This run uses the ASAP7 PDK with modified .lib files. The gates' delay, capacitance and power values were changed, so the results differ from those of the original ASAP7. The other PDK files (.lef, .gds, wire RC) are unchanged.

===== src/rtl/cordic_pkg.sv =====
// Shared definitions for the CORDIC host sequencer, iteration counter and controller.
// Latency: n/a (types and constants only).
// Backpressure: n/a.
package cordic_pkg;

    // Default widths for the iteration counter and the angle/result words.
    localparam int RNDW = 4;
    localparam int DW   = 16;

    // Final iteration index; the controller stops iterating when itr reaches it.
    localparam int ITR_LAST = 15;

    // Host sequencer FSM encodings.
    typedef enum logic [1:0] {
        S_IDLE  = 2'b00,
        S_START = 2'b01,
        S_BUSY  = 2'b10,
        S_DONE  = 2'b11
    } state_t;

endpackage


===== src/rtl/cordic_itr_cnt.sv =====
// Iteration counter driven by the controller's init/ld strobes; feeds itr to controller and datapath.
// Latency: 1 cycle from init/ld sample to updated itr.
// Backpressure: none; follows init/ld every cycle regardless of sequencer state.
module cordic_itr_cnt
    import cordic_pkg::*;
#(
    parameter int rndw = RNDW
) (
    input  logic            clk,
    input  logic            rst_n,
    input  logic            init_in,
    input  logic            ld_in,
    output logic [rndw-1:0] itr
);

    // init restarts the count and beats ld; ld steps it, wrapping at 2^rndw.
    always_ff @(posedge clk) begin
        if (!rst_n) begin
            itr <= '0;
        end else if (init_in) begin
            itr <= '0;
        end else if (ld_in) begin
            itr <= itr + rndw'(1);
        end
    end

endmodule


===== src/rtl/cordic_host_seq.sv =====
// Host sequencer: accepts an angle job, starts the CORDIC controller, returns the result or a timeout.
// Latency: 19 cycles from request acceptance to rsp_valid with the standard controller.
// Backpressure: req_ready only in idle; rsp_* held stable until rsp_ready, one job in flight.
module cordic_host_seq
    import cordic_pkg::*;
#(
    parameter int rndw = RNDW,
    parameter int dw   = DW,
    parameter int tmo  = 32
) (
    input  logic            clk,
    input  logic            rst_n,
    input  logic            req_valid,
    output logic            req_ready,
    input  logic [dw-1:0]   req_angle,
    output logic [dw-1:0]   op_angle,
    output logic            bgn,
    input  logic            init_in,
    input  logic            ld_in,
    input  logic            fin,
    output logic [rndw-1:0] itr,
    input  logic [dw-1:0]   res_x,
    input  logic [dw-1:0]   res_y,
    output logic            rsp_valid,
    input  logic            rsp_ready,
    output logic [dw-1:0]   rsp_x,
    output logic [dw-1:0]   rsp_y,
    output logic            rsp_err
);

    // Watchdog only needs to reach tmo-1, where the timeout fires.
    localparam int              WDW     = $clog2(tmo);
    localparam logic [WDW-1:0]  WD_LAST = WDW'(tmo - 1);
    localparam logic [WDW-1:0]  WD_MAX  = '1;

    state_t         state;
    state_t         state_nxt;
    logic [WDW-1:0] wd;

    // One-cycle strobes from the decode process into the datapath registers.
    logic take_req;
    logic cap_res;
    logic set_tmo;
    logic wd_clr;

    // The iteration counter tracks the controller strobes independently of the FSM.
    cordic_itr_cnt #(
        .rndw (rndw)
    ) u_itr_cnt (
        .clk     (clk),
        .rst_n   (rst_n),
        .init_in (init_in),
        .ld_in   (ld_in),
        .itr     (itr)
    );

    // State register; reset abandons any job in flight without a response.
    always_ff @(posedge clk) begin
        if (!rst_n) begin
            state <= S_IDLE;
        end else begin
            state <= state_nxt;
        end
    end

    // Next-state and handshake decode; every output comes from the registered state.
    always_comb begin
        state_nxt = state;
        req_ready = 1'b0;
        bgn       = 1'b0;
        rsp_valid = 1'b0;
        take_req  = 1'b0;
        cap_res   = 1'b0;
        set_tmo   = 1'b0;
        wd_clr    = 1'b0;
        case (state)
            S_IDLE: begin
                req_ready = 1'b1;
                if (req_valid) begin
                    take_req  = 1'b1;
                    state_nxt = S_START;
                end
            end
            S_START: begin
                // bgn stays up until the controller acknowledges with init.
                bgn = 1'b1;
                if (init_in) begin
                    wd_clr    = 1'b1;
                    state_nxt = S_BUSY;
                end
            end
            S_BUSY: begin
                // A result arriving on the last allowed cycle still counts as success.
                if (fin) begin
                    cap_res   = 1'b1;
                    state_nxt = S_DONE;
                end else if (wd == WD_LAST) begin
                    set_tmo   = 1'b1;
                    state_nxt = S_DONE;
                end
            end
            S_DONE: begin
                // Going back to idle first keeps a new request out of the accept cycle.
                rsp_valid = 1'b1;
                if (rsp_ready) begin
                    state_nxt = S_IDLE;
                end
            end
            default: begin
                state_nxt = S_IDLE;
            end
        endcase
    end

    // Operand latch, watchdog and response capture, all steered by the decode strobes.
    always_ff @(posedge clk) begin
        if (!rst_n) begin
            op_angle <= '0;
            wd       <= '0;
            rsp_x    <= '0;
            rsp_y    <= '0;
            rsp_err  <= 1'b0;
        end else begin
            if (take_req) begin
                op_angle <= req_angle;
            end

            // Watchdog restarts on busy entry and saturates rather than wrapping.
            if (wd_clr) begin
                wd <= '0;
            end else if (state == S_BUSY && wd != WD_MAX) begin
                wd <= wd + WDW'(1);
            end

            // A timeout leaves the previous result words in place; only the error flag moves.
            if (cap_res) begin
                rsp_x   <= res_x;
                rsp_y   <= res_y;
                rsp_err <= 1'b0;
            end else if (set_tmo) begin
                rsp_err <= 1'b1;
            end
        end
    end

endmodule


===== config.mk =====
export PLATFORM = asap7
export DESIGN_NAME = cordic_host_seq
export DESIGN_NICKNAME = d
export VERILOG_FILES = /design/src/rtl/cordic_pkg.sv /design/src/rtl/cordic_itr_cnt.sv /design/src/rtl/cordic_host_seq.sv
export SDC_FILE = /design/constraint.sdc
export NUM_CORES = 1
export LEC_CHECK = 0
export BUFFER_PORTS_ARGS = -buffer_cell BUFx2_ASAP7_75t_R
export CAP_MARGIN = 20
export CORE_ASPECT_RATIO = 0.75
export CORE_MARGIN = 0.5
export CORE_UTILIZATION = 30
export CORNER = WC
export CTS_BUF_LIST = BUFx8_ASAP7_75t_R
export DETAILED_ROUTE_END_ITERATION = 7
export MAX_ROUTING_LAYER = M5
export PLACE_DENSITY_LB_ADDON = 0.15
export RECOVER_POWER = 25
export SYNTH_ARGS = -nofsm -noshare
export SYNTH_HDL_FRONTEND = slang
export SYNTH_SLANG_ARGS = --single-unit
export WC_NLDM_LIB_FILES = /design/modified/asap7sc7p5t_AO_RVT_SS_nldm_211120.lib /design/modified/asap7sc7p5t_INVBUF_RVT_SS_nldm_220122.lib /design/modified/asap7sc7p5t_OA_RVT_SS_nldm_211120.lib /design/modified/asap7sc7p5t_SIMPLE_RVT_SS_nldm_211120.lib /design/modified/asap7sc7p5t_SEQ_RVT_SS_nldm_220123.lib

===== constraint.sdc =====
# times in ps, capacitances in fF
create_clock -name clk -period 540 [get_ports clk]
set_clock_uncertainty 15 [all_clocks]
set_input_delay 54 -clock clk [delete_from_list [all_inputs] [get_ports clk]]
set_output_delay 54 -clock clk [all_outputs]
set_load 1 [all_outputs]

===== asap7_excerpts/config.mk =====
# From asap7/config.mk (excerpt)
# The design's config.mk overrides what is set with ?=.
export DONT_USE_CELLS          = *x1p*_ASAP7* *xp*_ASAP7*
export DONT_USE_CELLS          += SDF* ICG*
export PLACE_DENSITY ?= 0.60
export MIN_ROUTING_LAYER       ?= M2
export MIN_CLK_ROUTING_LAYER   ?= M4
export MAX_ROUTING_LAYER       ?= M7

===== asap7_excerpts/tech.lef =====
# From asap7/lef/asap7_tech_1x_201209.lef (excerpt)
LAYER M2
  TYPE ROUTING ;
  DIRECTION HORIZONTAL ;
  WIDTH 0.018 ;
  PITCH 0.045 0.036 ;
END M2
LAYER M3
  TYPE ROUTING ;
  DIRECTION VERTICAL ;
  PITCH 0.036 ;
  WIDTH 0.018 ;
END M3
LAYER M4
  TYPE ROUTING ;
  DIRECTION HORIZONTAL ;
  PITCH 0.048 ;
  WIDTH 0.024 ;
END M4
LAYER M5
  TYPE ROUTING ;
  DIRECTION VERTICAL ;
  PITCH 0.048 ;
  WIDTH 0.024 ;
END M5
LAYER M6
  TYPE ROUTING ;
  DIRECTION HORIZONTAL ;
  PITCH 0.064 ;
  WIDTH 0.032 ;
END M6
LAYER M7
  TYPE ROUTING ;
  DIRECTION VERTICAL ;
  PITCH 0.064 ;
  WIDTH 0.032 ;
  TYPE ROUTING ;
  DIRECTION VERTICAL ;
END M7
# From asap7/lef/asap7sc7p5t_28_R_1x_220121a.lef (excerpt)
SITE asap7sc7p5t
  CLASS CORE ;
  SIZE 0.054 BY 0.270 ;
END asap7sc7p5t

===== asap7_excerpts/setRC.tcl =====
# From asap7/setRC.tcl (excerpt)
# Resistance in kohm and capacitance in fF, per um of wire. Final timing uses extracted values instead.
set_layer_rc -layer M2 -resistance 4.62311E-02 -capacitance 1.84542E-01
set_layer_rc -layer M3 -resistance 3.63251E-02 -capacitance 1.53955E-01
set_layer_rc -layer M4 -resistance 2.03083E-02 -capacitance 1.89434E-01
set_layer_rc -layer M5 -resistance 1.93005E-02 -capacitance 1.71593E-01
set_layer_rc -layer M6 -resistance 1.18619E-02 -capacitance 1.76146E-01
set_layer_rc -layer M7 -resistance 1.25311E-02 -capacitance 1.47030E-01
set_wire_rc -signal -resistance 3.23151E-02 -capacitance 1.73323E-01
set_wire_rc -clock -resistance 5.13971E-02 -capacitance 1.44549E-01

===== asap7_excerpts/modified/cells.lib =====
/* modified .lib (not the original values) */
/* An excerpt, not the whole library; the values are the modified ones that the flow read. It holds,
   for a selection of cell families, the type with the most instances after synthesis (run 1). It
   also covers part of the worst setup path after synthesis (run 1). Some of that path's arcs have
   their delay table, with only the index points near the path's slews and loads. The other tables
   are samples, cut to their first index points. All files have the units and conditions of the
   first. Everything else is left out. */
/* /design/modified/asap7sc7p5t_AO_RVT_SS_nldm_211120.lib (modified) */
library (asap7sc7p5t_AO_RVT_SS_nldm_211120) {
  delay_model : table_lookup;
  capacitive_load_unit (1,ff);
  leakage_power_unit : "1pW";
  time_unit : "1ps";
  voltage_unit : "1V";
  input_threshold_pct_fall : 50;
  input_threshold_pct_rise : 50;
  nom_voltage : 0.63;
  output_threshold_pct_fall : 50;
  output_threshold_pct_rise : 50;
  slew_lower_threshold_pct_fall : 10;
  slew_lower_threshold_pct_rise : 10;
  slew_upper_threshold_pct_fall : 90;
  slew_upper_threshold_pct_rise : 90;
  lu_table_template (delay_template_7x7_x1) {
    variable_1 : input_net_transition;
    variable_2 : total_output_net_capacitance;
  }
  cell (AO21x1_ASAP7_75t_R) {
    area : 0.08748;
    leakage_power () {
      value : 1643.44;
    }
    pin (Y) {
      direction : output;
      function : "(A1 * A2) + (B)";
      timing () {
        related_pin : "A2";
        timing_sense : positive_unate;
        timing_type : combinational;
        cell_rise (delay_template_7x7_x1) {
          index_1 ("20, 40, 80");
          index_2 ("0.72, 1.44");
          values ( \
            "22.7951, 26.8571", \
            "27.1445, 31.2441", \
            "33.0055, 37.1827" \
          );
        }
      }
    }
    pin (A1) {
      direction : input;
      capacitance : 0.607117;
    }
    pin (A2) {
      direction : input;
      capacitance : 0.623337;
    }
    pin (B) {
      direction : input;
      capacitance : 0.624386;
    }
  }
}
/* /design/modified/asap7sc7p5t_INVBUF_RVT_SS_nldm_220122.lib (modified) */
library (asap7sc7p5t_INVBUF_RVT_SS_nldm_211120) {
  lu_table_template (delay_template_7x7_x1) {
    variable_1 : input_net_transition;
    variable_2 : total_output_net_capacitance;
  }
  cell (BUFx2_ASAP7_75t_R) {
    area : 0.0729;
    leakage_power () {
      value : 2451.67;
    }
    pin (Y) {
      direction : output;
      function : "A";
      timing () {
        related_pin : "A";
        timing_sense : positive_unate;
        timing_type : combinational;
        cell_rise (delay_template_7x7_x1) {
          index_1 ("5, 10, 20");
          index_2 ("1.44, 2.88");
          values ( \
            "11.9595, 14.5554", \
            "12.8891, 15.4965", \
            "14.6495, 17.2335" \
          );
        }
      }
    }
    pin (A) {
      direction : input;
      capacitance : 0.622995;
    }
  }
  cell (INVx1_ASAP7_75t_R) {
    area : 0.04374;
    leakage_power () {
      value : 671.8;
    }
    pin (Y) {
      direction : output;
      function : "!A";
      timing () {
        related_pin : "A";
        timing_sense : negative_unate;
        timing_type : combinational;
        cell_rise (delay_template_7x7_x1) {
          index_1 ("5, 10");
          index_2 ("0.72, 1.44, 2.88");
          values ( \
            "8.54499, 12.576, 20.5357", \
            "10.0667, 14.1256, 22.0943" \
          );
        }
      }
    }
    pin (A) {
      direction : input;
      capacitance : 0.688732;
    }
  }
}
/* /design/modified/asap7sc7p5t_OA_RVT_SS_nldm_211120.lib (modified) */
library (asap7sc7p5t_OA_RVT_SS_nldm_211120) {
  lu_table_template (delay_template_7x7_x1) {
    variable_1 : input_net_transition;
    variable_2 : total_output_net_capacitance;
  }
  power_lut_template (power_template_7x7_x1) {
    variable_1 : input_transition_time;
    variable_2 : total_output_net_capacitance;
  }
  cell (OA211x2_ASAP7_75t_R) {
    area : 0.11664;
    leakage_power () {
      value : 4018.05;
    }
    pin (Y) {
      direction : output;
      function : "(A1 * B * C) + (A2 * B * C)";
      timing () {
        related_pin : "A1";
        timing_sense : positive_unate;
        timing_type : combinational;
        cell_rise (delay_template_7x7_x1) {
          index_1 ("5, 10");
          index_2 ("1.44, 2.88, 5.76");
          values ( \
            "19.2953, 22.6228, 28.1927", \
            "20.0029, 23.3222, 28.8989" \
          );
        }
      }
      internal_power () {
        related_pin : "C";
        when : "(!A1 * A2 * B)";
        rise_power (power_template_7x7_x1) {
          index_1 ("5, 10, 20");
          index_2 ("1.44, 2.88");
          values ( \
            "0.0894065, 0.0917495", \
            "0.0889861, 0.0913359", \
            "0.0882458, 0.0907823" \
          );
        }
      }
    }
    pin (A1) {
      direction : input;
      capacitance : 0.615424;
    }
    pin (A2) {
      direction : input;
      capacitance : 0.654708;
    }
    pin (B) {
      direction : input;
      capacitance : 0.496321;
    }
    pin (C) {
      direction : input;
      capacitance : 0.510212;
    }
  }
}
/* /design/modified/asap7sc7p5t_SIMPLE_RVT_SS_nldm_211120.lib (modified) */
library (asap7sc7p5t_SIMPLE_RVT_SS_nldm_211120) {
  lu_table_template (delay_template_7x7_x1) {
    variable_1 : input_net_transition;
    variable_2 : total_output_net_capacitance;
  }
  power_lut_template (power_template_7x7_x1) {
    variable_1 : input_transition_time;
    variable_2 : total_output_net_capacitance;
  }
  cell (AND2x2_ASAP7_75t_R) {
    area : 0.08748;
    leakage_power () {
      value : 3636.12;
    }
    pin (Y) {
      direction : output;
      function : "(A * B)";
    }
    pin (A) {
      direction : input;
      capacitance : 0.56832;
    }
    pin (B) {
      direction : input;
      capacitance : 0.622793;
    }
  }
  cell (AND3x2_ASAP7_75t_R) {
    area : 0.10206;
    pin (Y) {
      direction : output;
      function : "(A * B * C)";
      timing () {
        related_pin : "B";
        timing_sense : positive_unate;
        timing_type : combinational;
        cell_rise (delay_template_7x7_x1) {
          index_1 ("10, 20");
          index_2 ("1.44, 2.88");
          values ( \
            "25.9771, 30.0924", \
            "27.4711, 31.5873" \
          );
        }
      }
    }
    pin (A) {
      direction : input;
      capacitance : 0.696046;
    }
    pin (B) {
      direction : input;
      capacitance : 0.647042;
    }
    pin (C) {
      direction : input;
      capacitance : 0.688622;
    }
  }
  cell (NAND2x1_ASAP7_75t_R) {
    area : 0.08748;
    leakage_power () {
      value : 1050.5;
    }
    pin (Y) {
      direction : output;
      function : "(!A) + (!B)";
      timing () {
        related_pin : "A";
        timing_sense : negative_unate;
        timing_type : combinational;
        cell_rise (delay_template_7x7_x1) {
          index_1 ("5, 10");
          index_2 ("0.72, 1.44");
          values ( \
            "9.81253, 12.9239", \
            "10.8904, 14.0285" \
          );
        }
      }
      internal_power () {
        related_pin : "B";
        rise_power (power_template_7x7_x1) {
          index_1 ("5, 10, 20");
          index_2 ("0.72, 1.44");
          values ( \
            "0.0913521, 0.0942094", \
            "0.0876002, 0.091178", \
            "0.0846868, 0.0866167" \
          );
        }
      }
    }
    pin (A) {
      direction : input;
      capacitance : 0.943397;
    }
    pin (B) {
      direction : input;
      capacitance : 0.942933;
    }
  }
  cell (NOR2x1_ASAP7_75t_R) {
    area : 0.08748;
    leakage_power () {
      value : 2150.52;
    }
    pin (Y) {
      direction : output;
      function : "(!A * !B)";
      timing () {
        related_pin : "A";
        timing_sense : negative_unate;
        timing_type : combinational;
        cell_rise (delay_template_7x7_x1) {
          index_1 ("5, 10, 20");
          index_2 ("0.72, 1.44");
          values ( \
            "10.598, 14.132", \
            "11.8384, 15.3987", \
            "13.9857, 17.5726" \
          );
        }
      }
    }
    pin (A) {
      direction : input;
      capacitance : 1.04363;
    }
    pin (B) {
      direction : input;
      capacitance : 1.06078;
    }
  }
  cell (OR3x1_ASAP7_75t_R) {
    area : 0.08748;
    leakage_power () {
      value : 1357.97;
    }
    pin (Y) {
      direction : output;
      function : "(A) + (B) + (C)";
    }
    pin (A) {
      direction : input;
      capacitance : 0.593113;
    }
    pin (B) {
      direction : input;
      capacitance : 0.551775;
    }
    pin (C) {
      direction : input;
      capacitance : 0.552338;
    }
  }
  cell (OR5x2_ASAP7_75t_R) {
    area : 0.13122;
    pin (Y) {
      direction : output;
      function : "(A) + (B) + (C) + (D) + (E)";
      timing () {
        related_pin : "D";
        timing_sense : positive_unate;
        timing_type : combinational;
        cell_rise (delay_template_7x7_x1) {
          index_1 ("20, 40, 80");
          index_2 ("1.44, 2.88, 5.76");
          values ( \
            "18.3443, 21.2423, 26.3534", \
            "22.263, 25.1334, 30.2467", \
            "28.8181, 31.7304, 36.8367" \
          );
        }
      }
    }
    pin (A) {
      direction : input;
      capacitance : 0.520968;
    }
    pin (B) {
      direction : input;
      capacitance : 0.466639;
    }
    pin (C) {
      direction : input;
      capacitance : 0.464855;
    }
    pin (D) {
      direction : input;
      capacitance : 0.467386;
    }
    pin (E) {
      direction : input;
      capacitance : 0.508163;
    }
  }
  cell (XNOR2x1_ASAP7_75t_R) {
    area : 0.17496;
    leakage_power () {
      value : 5118.39;
    }
    pin (Y) {
      direction : output;
      function : "(A * B) + (!A * !B)";
      timing () {
        related_pin : "A";
        timing_sense : positive_unate;
        timing_type : combinational;
        when : "B";
        cell_rise (delay_template_7x7_x1) {
          index_1 ("5, 10");
          index_2 ("0.72, 1.44, 2.88");
          values ( \
            "17.2742, 19.3556, 22.7671", \
            "18.1523, 20.1853, 23.7218" \
          );
        }
      }
    }
    pin (A) {
      direction : input;
      capacitance : 1.3931;
    }
    pin (B) {
      direction : input;
      capacitance : 1.40192;
    }
  }
}
/* /design/modified/asap7sc7p5t_SEQ_RVT_SS_nldm_220123.lib (modified) */
library (asap7sc7p5t_SEQ_RVT_SS_nldm_220123) {
  lu_table_template (delay_template_7x7) {
    variable_1 : input_net_transition;
    variable_2 : total_output_net_capacitance;
  }
  power_lut_template (passive_power_template_7x1) {
    variable_1 : input_transition_time;
  }
  cell (DFFHQNx1_ASAP7_75t_R) {
    area : 0.2916;
    leakage_power () {
      value : 3903.82;
    }
    pin (QN) {
      direction : output;
      function : "IQN";
      timing () {
        related_pin : "CLK";
        timing_sense : non_unate;
        timing_type : rising_edge;
        cell_rise (delay_template_7x7) {
          index_1 ("5, 10");
          index_2 ("2.88, 5.76, 11.52");
          values ( \
            "72.1279, 89.228, 120.007", \
            "73.5921, 90.6892, 121.471" \
          );
        }
      }
    }
    pin (CLK) {
      direction : input;
      capacitance : 0.620827;
      internal_power () {
        when : "(!D * !QN)";
        fall_power (passive_power_template_7x1) {
          index_1 ("5, 10, 20");
          values ( \
            "0.293346, 0.291979, 0.289316" \
          );
        }
      }
    }
    pin (D) {
      direction : input;
      capacitance : 0.729369;
    }
    ff (IQN,IQNN) {
      clocked_on : "CLK";
      next_state : "!D";
    }
  }
}

(results with the modified .lib)
# Yosys cells after proc, flatten, opt, wreduce, memory -nomap -nowiden
# Cells that the tools add are included.
# totals
output_inout_bits	56
mem_bits_rw	0
ff_bits	60
romBits	0
mem_count	0
latch_bits	0
# classes
div_mod_pow	0
n_shift	0
n_bitwise	1
reduce_logical	6
muxes	18
addsub	2
n_eq_ne	9
mul	0
n_lt_le_gt_ge	0
# ops
op	count
1-bit 2-to-1 mux	12
2-bit 2-to-1 mux	5
2-bit one-hot mux with 4 select lines	1
2-bit != test (second input constant)	3
2-bit OR reduction	3
5-bit by 1-bit adder with 5-bit output (second input constant)	1
5-bit == test (second input constant)	1
5-bit != test (second input constant)	1
4-bit by 1-bit adder with 4-bit output (second input constant)	1
2-bit == test (second input constant)	2
4-bit AND reduction	1
3-bit != test (second input constant)	1
2-bit by 1-bit == test with 1-bit output (second input constant)	1
2-bit zero test	1
1-bit logical AND	1
1-bit NOT	1

# Logic depth before layout (Yosys ltp)
# Gate-level depths: netlist (run 1).
# logic_depth
depth_word	4
ltp_mapped	7
depth_no_buf	4

# Cells and area by module
# A second synthesis (run 1) with hierarchy kept.
# hier_totals
cells_unflattened	286
hier_area_um2	37.558
# modules_own_cells
module	cells_per_inst	seq_area_each_um2	instances	area_each_um2
cordic_host_seq	263	16.330	1	34.088
cordic_itr_cnt	23	1.166	1	3.470

# Least setup slack after synthesis (run 1)
# Ideal clock, no wire load.
# synth_path
path_kind	flip-flop to flip-flop
start	reg wd[2]
end	reg wd[3]
n_path_buf	0
path_slack_ps	312.4
arrival_time_ps	190.2
setup_ps	22.4
stages_incl_launch_ff	5
required_time_ps	502.6
period_less_slack_ps	227.6
cell_sequence	DFFHQNx1 > OR5x2 > AND5x1 > AO21x1 > AND3x2
# synth_between
elab_chain_len	2
# synth_rtl
item	line_no	rtl
start, declared	cordic_host_seq.sv:38	logic [WDW-1:0] wd;
start signal, assigned	cordic_host_seq.sv:132	wd <= wd + WDW'(1);
branches (longest 2 deep; another with 5-bit by 1-bit adder with 5-bit output)	--	
# Several ways; the timed one is not identified.
# A chain may end at the register's enable or synchronous reset.

# Final worst setup path (run 1)
# layout_path
start	reg state[0]
end	reg rsp_x[6]
# layout_between
elab_chain_len	2
# layout_rtl
item	line_no	rtl
start, declared	cordic_host_seq.sv:36	state_t state;
start signal, assigned	cordic_host_seq.sv:62	state <= state_nxt;
2-bit == test	cordic_host_seq.sv:76	case (state)
1-bit 2-to-1 mux	cordic_host_seq.sv:76	
end signal, assigned	cordic_host_seq.sv:137	rsp_x <= res_x;
end, declared	cordic_host_seq.sv:26	output logic [dw-1:0] rsp_x,
# Every way passes these cells.

# Use of the excerpt's cells after synthesis (run 1)
# synth_cell_usage
lib_cell	count	total_area_um2
INVx1	62	2.712
DFFHQNx1	60	17.496
OA211x2	49	5.715
NAND2x1	35	3.062
AO21x1	19	1.662
BUFx2	8	0.583
AND2x2	7	0.612
OR3x1	5	0.437
NOR2x1	3	0.262
XNOR2x1	2	0.350
OR5x2	1	0.131
AND3x2	1	0.102
other types (14)	31	3.353
total	283	36.479

# Cell delays on the worst setup path before layout (run 1)
# Ideal clock, no wire load.
# synth_path_start
path_kind	flip-flop to flip-flop
launch_clock_arrival_ps	0.0
# synth_arcs
lib_cell	pins	edges	input_transition_ps	output_load_fF	arc_delay_ps	out_arrival_ps
DFFHQNx1	CLK->QN	rise->rise	0.0	3.07	71.8	71.8
OR5x2	D->Y	rise->rise	49.7	3.10	27.1	98.9
AND5x1	E->Y	rise->rise	15.4	2.02	43.0	141.9
AO21x1	A2->Y	rise->rise	26.8	0.65	23.9	165.8
AND3x2	B->Y	rise->rise	13.0	0.73	24.4	190.2
# synth_capture
arrival_time_ps	190.2
required_time_ps	502.6
path_slack_ps	312.4

(results with the modified .lib)
==> results.json, run 1 <==
{
  "via_per_inst": 5.92,
  "grt_overflow": 0,
  "port_buffers": 110,
  "rows": 35,
  "hold_end": "u_itr_cnt.itr[0]",
  "min_period_ps": 344,
  "synthDistinctLibCells": 26,
  "rsz0062_at_grt": "no",
  "die_w_um": 13.7,
  "avgSynthCellArea_sq_um": 0.129,
  "finalNetCount": 442,
  "drt-pass1-iter-count": 2,
  "numCtsBuffers": 9,
  "grt_max_degree": 54,
  "p_sw_frac": 0.386,
  "syn_inst": 283,
  "crit_arrival_ps": 349,
  "cellPowerDensity_nw_per_um2": 4460,
  "seq_area_frac_synth": 0.480,
  "grt_pass1_wl_um": 1190,
  "drive_above_1_share": 0.495,
  "fmax_ghz": 2.91,
  "cts_sinks": 60,
  "fin_total_pwr_w": 0.000209,
  "area_growth_pct": 28.6,
  "crit_path_end_kind": "flop",
  "cts_htree_levels": 3,
  "clkPwrFrac": 0.377,
  "hp-start": "ld_in",
  "wl_per_cell_um": 1.59,
  "maxCapViolations": 0,
  "finalMaxSlewViolations": 0,
  "place.detailed.hpwl_um": 507,
  "drc": 0,
  "status": "complete, no violations",
  "die_y_um": 10.6,
  "fin_util": 0.391,
  "ctsResizeCount": 0,
  "reg2reg_slack_ps": 196,
  "yosys_warnings": 1,
  "root_buffer": "BUFx8",
  "clk_latency_ps": 36,
  "pwr-share-seq": 0.398,
  "initial_utilization": 0.304,
  "drtIter0Drc": 40,
  "cts_buffer_depth": 2,
  "die_area_sq_um": 145,
  "rr_startpoint": "state[0]",
  "timing.rr.end": "rsp_x[6]",
  "worst_pin_slew_ps": 145,
  "setup_viol": 0,
  "num_antenna_cells": 0,
  "hold_path_class": "in -> reg",
  "critPathKind": "reg -> reg",
  "synthesis.area_sq_um": 36.5,
  "hold_depth": 2,
  "timing.slew.headroom": 0.547,
  "peakVddDrop_mv": 1.32,
  "postCtsSetupRepairBufs": 0,
  "drt_wl_total_um": 730,
  "coreArea_sq_um": 120,
  "hold_viol": 0,
  "grt_pass1_vias": 2627,
  "rr_worst_depth": 5,
  "p_int_w": 0.000128,
  "detail-route-antenna-nets": 0,
  "track_usage": 0.0847,
  "syn_nets": 338,
  "crit_path_start_kind": "flop",
  "pwr-share-comb": 0.225,
  "p_sw_w": 0.0000807,
  "cts_hold_buf": 0,
  "finalCritPeriodShare": 0.637,
  "worstPathRequired_ps": 545,
  "gp_congestion": 0.570,
  "setup_tns_ps": 0,
  "vias": 2723,
  "ys_ff_latch": 60,
  "worst-path-max-fanout": 48,
  "ios": 111,
  "cts_tree": "done",
  "clk_pin_slew_ps": 12,
  "p_leak_nw": 847
}
-- worst max-delay path, cell delays in order, from the launching register on --
cell	delay, ps
DFFHQNx1	110
INVx3	31
OR3x1	65
BUFx5	44
NAND2x1	19
OA211x2	21
-- sequential cells by signal, summed over array words and instances (netlist names) --
register and cells:
u_itr_cnt.itr 4, rsp_err 1, wd 5, rsp_x 16
state 2, rsp_y 16, op_angle 16
-- layer usage --
| metal | global-route usage | wire length (um) | vias to the layer above |
|---|---|---|---|
| M1 | - | - | 1120 |
| M2 | 0.151 | 333 | 1363 |
| M3 | 0.102 | 284 | 177 |
| M4 | 0.0446 | 74 | 63 |
| M5 | 0.0267 | 37 | 0 |
| M6 | - | 0 | 0 |
| M7 | - | 0 | - |
-- cells by family after synthesis --
logic type / count (synthesis) / synth area share
compound gates: 77 / 0.229
flops: 60 / 0.480
buf+inv: 82 / 0.124
xor+xnor: 3 / 0.0140
simple gates: 61 / 0.154
-- stage by stage --
step / hold slack, ps / worst slack [ps] / cells / area [sq um]
2_1_floorplan: 43.0 / 312 / 283 / 36.5
3_3_place_gp: 57.9 / 208 / 446 / 45.0
3_5_place_dp: 58.0 / 205 / 446 / 45.0
4_1_cts: 18.2 / 207 / 460 / 46.9
5_1_grt: 17.4 / 188 / 460 / 46.9
6_report: 18.9 / 196 / 460 / 46.9
-- synth_stat cells --
cell type  count  share of area
INVx4          1         0.0024
OAI21x1        2         0.0064
BUFx3          7          0.017
AND3x2         1         0.0028
AND2x2         7          0.017
OR5x2          1         0.0036
AOI21x1        2         0.0064
INVx1         62          0.074
BUFx6f         3          0.012
OA21x2         5          0.014
AND5x1         1         0.0032
OR4x2          1         0.0032
AND3x1         4         0.0096
AND4x2         1         0.0032
NOR3x1         1         0.0044
OR3x1          5          0.012
XNOR2x2        1         0.0044
BUFx2          8          0.016
INVx3          1         0.0020
XNOR2x1        2         0.0096
AO21x1        19          0.046
DFFHQNx1      60           0.48
NOR2x1         3         0.0072
NAND2x1       35          0.084
OA211x2       49           0.16
AND2x4         1         0.0040
-- power groups by stage --
stage	registers (W)	logic [W]	clock network (W)
after CTS	0.0000834	0.0000475	0.0000804
after floorplan	0.0000826	0.0000368	0
after detailed placement	0.0000847	0.0000472	0
final	0.0000834	0.0000471	0.0000789
after global placement	0.0000848	0.0000471	0
after global routing	0.0000839	0.0000504	0.0000844
-- worst max-delay path by stage --
stage	slack (ps)	from	endpoint	cells after the start
after floorplan	312	wd[2]	wd[3]	4
after global placement	208	state[0]	rsp_x[14]	5
after detailed placement	205	state[0]	rsp_x[8]	5
after CTS	207	state[0]	rsp_x[13]	5
after global routing	188	state[0]	rsp_x[8]	5
final	196	state[0]	rsp_x[6]	5
-- cell type report --
type,count,area [sq um]
multi-input combinational,141,14.5
timing repair buffer,111,8.14
clock buffer,9,1.57
fill,630,73.0
clock inverter,5,0.321
tap,70,2.04
sequential,60,17.5
inverter,64,2.87
-- cell usage in the layout, fill, tap and decap left out --
master	Yosys	layout
BUFx8	0	9
INVx1	62	63
OR5x2	1	1
INVx4	1	1
OR3x1	5	5
OAI21x1	2	2
AND4x2	1	1
OA21x2	5	5
INVx3	1	4
NAND2x1	35	35
XNOR2x2	1	1
AND5x1	1	1
AO21x1	19	19
BUFx2	8	110
DFFHQNx1	60	60
NOR2x1	3	3
OA211x2	49	49
AOI21x1	2	2
XNOR2x1	2	2
OR4x2	1	1
AND3x2	1	1
AND3x1	4	4
AND2x2	7	7
BUFx5	0	1
INVx2	0	1
NOR3x1	1	1
AND2x4	1	1
(Power assumes the default switching activity.)
==> run 2, diff against run 1 <==
clock period = 295 ps   (was 540 ps; I/O delays follow)
(results with the modified .lib)
==> results.json, run 2 (same netlist as run 1, synthesis figures left out) <==
{
  "fmax_ghz": 4.10,
  "pwr-share-seq": 0.377,
  "status": "complete, no violations",
  "grt_pass1_vias": 2872,
  "hold_viol": 0,
  "die_w_um": 13.7,
  "ctsResizeCount": 0,
  "wl_per_cell_um": 1.48,
  "reg2reg_slack_ps": 51,
  "rr_startpoint": "state[0]",
  "hold_path_class": "in -> reg",
  "crit_path_end_kind": "flop",
  "initial_utilization": 0.304,
  "numCtsBuffers": 9,
  "cts_tree": "done",
  "grt_overflow": 0,
  "worst-path-max-fanout": 44,
  "placed_area_sq_um": 45.5,
  "pwr-share-comb": 0.241,
  "postCtsSetupRepairBufs": 0,
  "crit_path_start_kind": "flop",
  "num_antenna_cells": 0,
  "cellPowerDensity_nw_per_um2": 7820,
  "drt_wl_total_um": 765,
  "mostFrequentLayoutCell": "BUFx2",
  "finalCritPeriodShare": 0.827,
  "wl_m3_um": 321,
  "drc": 0,
  "setup_tns_ps": 0,
  "p_sw_frac": 0.393,
  "drive_above_1_share": 0.558,
  "cts_htree_levels": 3,
  "vias": 2903,
  "peakVddDrop_mv": 2.39,
  "port_buffers": 110,
  "cts_buffer_depth": 2,
  "timing.rr.end": "rsp_x[13]",
  "critPathKind": "reg -> reg",
  "cts_sinks": 60,
  "crit_end": "rsp_x[13]",
  "area_growth_pct": 40.1,
  "clk_pin_slew_ps": 12,
  "worst_pin_slew_ps": 85.1,
  "wl_m2_um": 332,
  "setup_viol": 0,
  "p_sw_w": 0.000157,
  "rows": 35,
  "clkPwrFrac": 0.382,
  "root_buffer": "BUFx8",
  "worstPathRequired_ps": 301,
  "timing.slew.headroom": 0.734,
  "grt_pass1_wl_um": 1260,
  "drtIter0Drc": 77,
  "via_per_inst": 5.63,
  "drt-pass1-iter-count": 2,
  "crit_arrival_ps": 250,
  "ios": 111,
  "place.detailed.hpwl_um": 524,
  "fin_util": 0.426,
  "grt_max_degree": 45,
  "crit_start": "state[0]",
  "min_period_ps": 244,
  "final_cell_mix": "BUFx2, INVx1, DFFHQNx1, OA211x2, NAND2x1",
  "coreArea_sq_um": 120,
  "p_int_w": 0.000241,
  "p_leak_nw": 920,
  "top_regs": "op_angle (16), rsp_x (16), rsp_y (16)",
  "finalNetCount": 496,
  "die_area_sq_um": 145,
  "finalMaxSlewViolations": 0,
  "fin_total_pwr_w": 0.000399,
  "maxCapViolations": 0,
  "gp_congestion": 0.568,
  "track_usage": 0.0876,
  "clk_latency_ps": 37,
  "final_cell_area_sq_um": 51.1,
  "die_y_um": 10.6,
  "routed-wl-m4_um": 66,
  "detail-route-antenna-nets": 0,
  "rsz0062_at_grt": "no",
  "rr_worst_depth": 5
}
run 2: worst min path at each step:
stage               cells past startpoint               end  startpoint
floorplan                               2          state[1]       rst_n
global placement                        2  u_itr_cnt.itr[0]       ld_in
detailed placement                      2  u_itr_cnt.itr[0]       ld_in
CTS                                     3          state[1]   rsp_ready
global route                            3  u_itr_cnt.itr[0]       ld_in
finish                                  3          state[1]   rsp_ready
run 2: stage by stage:
step | hold slack (ps) | setup WS [ps] | cells
finish | 5.53 | 51.1 | 516
detailed placement | 33.8 | 50.9 | 451
floorplan | 18.5 | 67.4 | 283
global route | 5.24 | 45.1 | 516
global placement | 33.5 | 54.1 | 451
CTS | 5.25 | 54.1 | 516
run 2: repair_timing:
action	in CTS	in global routing
endpoints found under the hold margin	49	0
endpoints found under the setup margin	0	0
hold buffers	49	0
run 2: routing by layer:
layer  vias to the layer above  global-route usage  part of all wire
M1                        1230                   -                 -
M2                        1447               0.147              0.43
M3                         155               0.116              0.42
M4                          71              0.0373             0.086
M5                           0              0.0332             0.059
M6                           0                   -                 0
M7                           -                   -                 0
run 2: power by group through the flow:
stage	Sequential (W)	Clock (W)	Combinational, W
final	0.000150	0.000153	0.0000964
after global routing	0.000151	0.000163	0.000103
after CTS	0.000151	0.000157	0.0000971
after detailed placement	0.000153	0	0.0000899
after global placement	0.000153	0	0.0000897
after floorplan	0.000151	0	0.0000670
run 2: layout make-up:
| type | count | area (sq um) |
|---|---|---|
| clock buffers | 9 | 1.57 |
| multi-input cells | 141 | 14.5 |
| inverters | 64 | 2.87 |
| well taps | 70 | 2.04 |
| clock inverters | 7 | 0.496 |
| fillers | 604 | 68.8 |
| repair buffers | 165 | 12.2 |
| flip-flops and latches | 60 | 17.5 |
run 2: worst max-delay path, cell delays in order, from the launching register on:
cell	delay, ps
DFFHQNx1	80
INVx3	23
OR3x1	27
BUFx5	31
NAND2x1	17
OA211x2	20
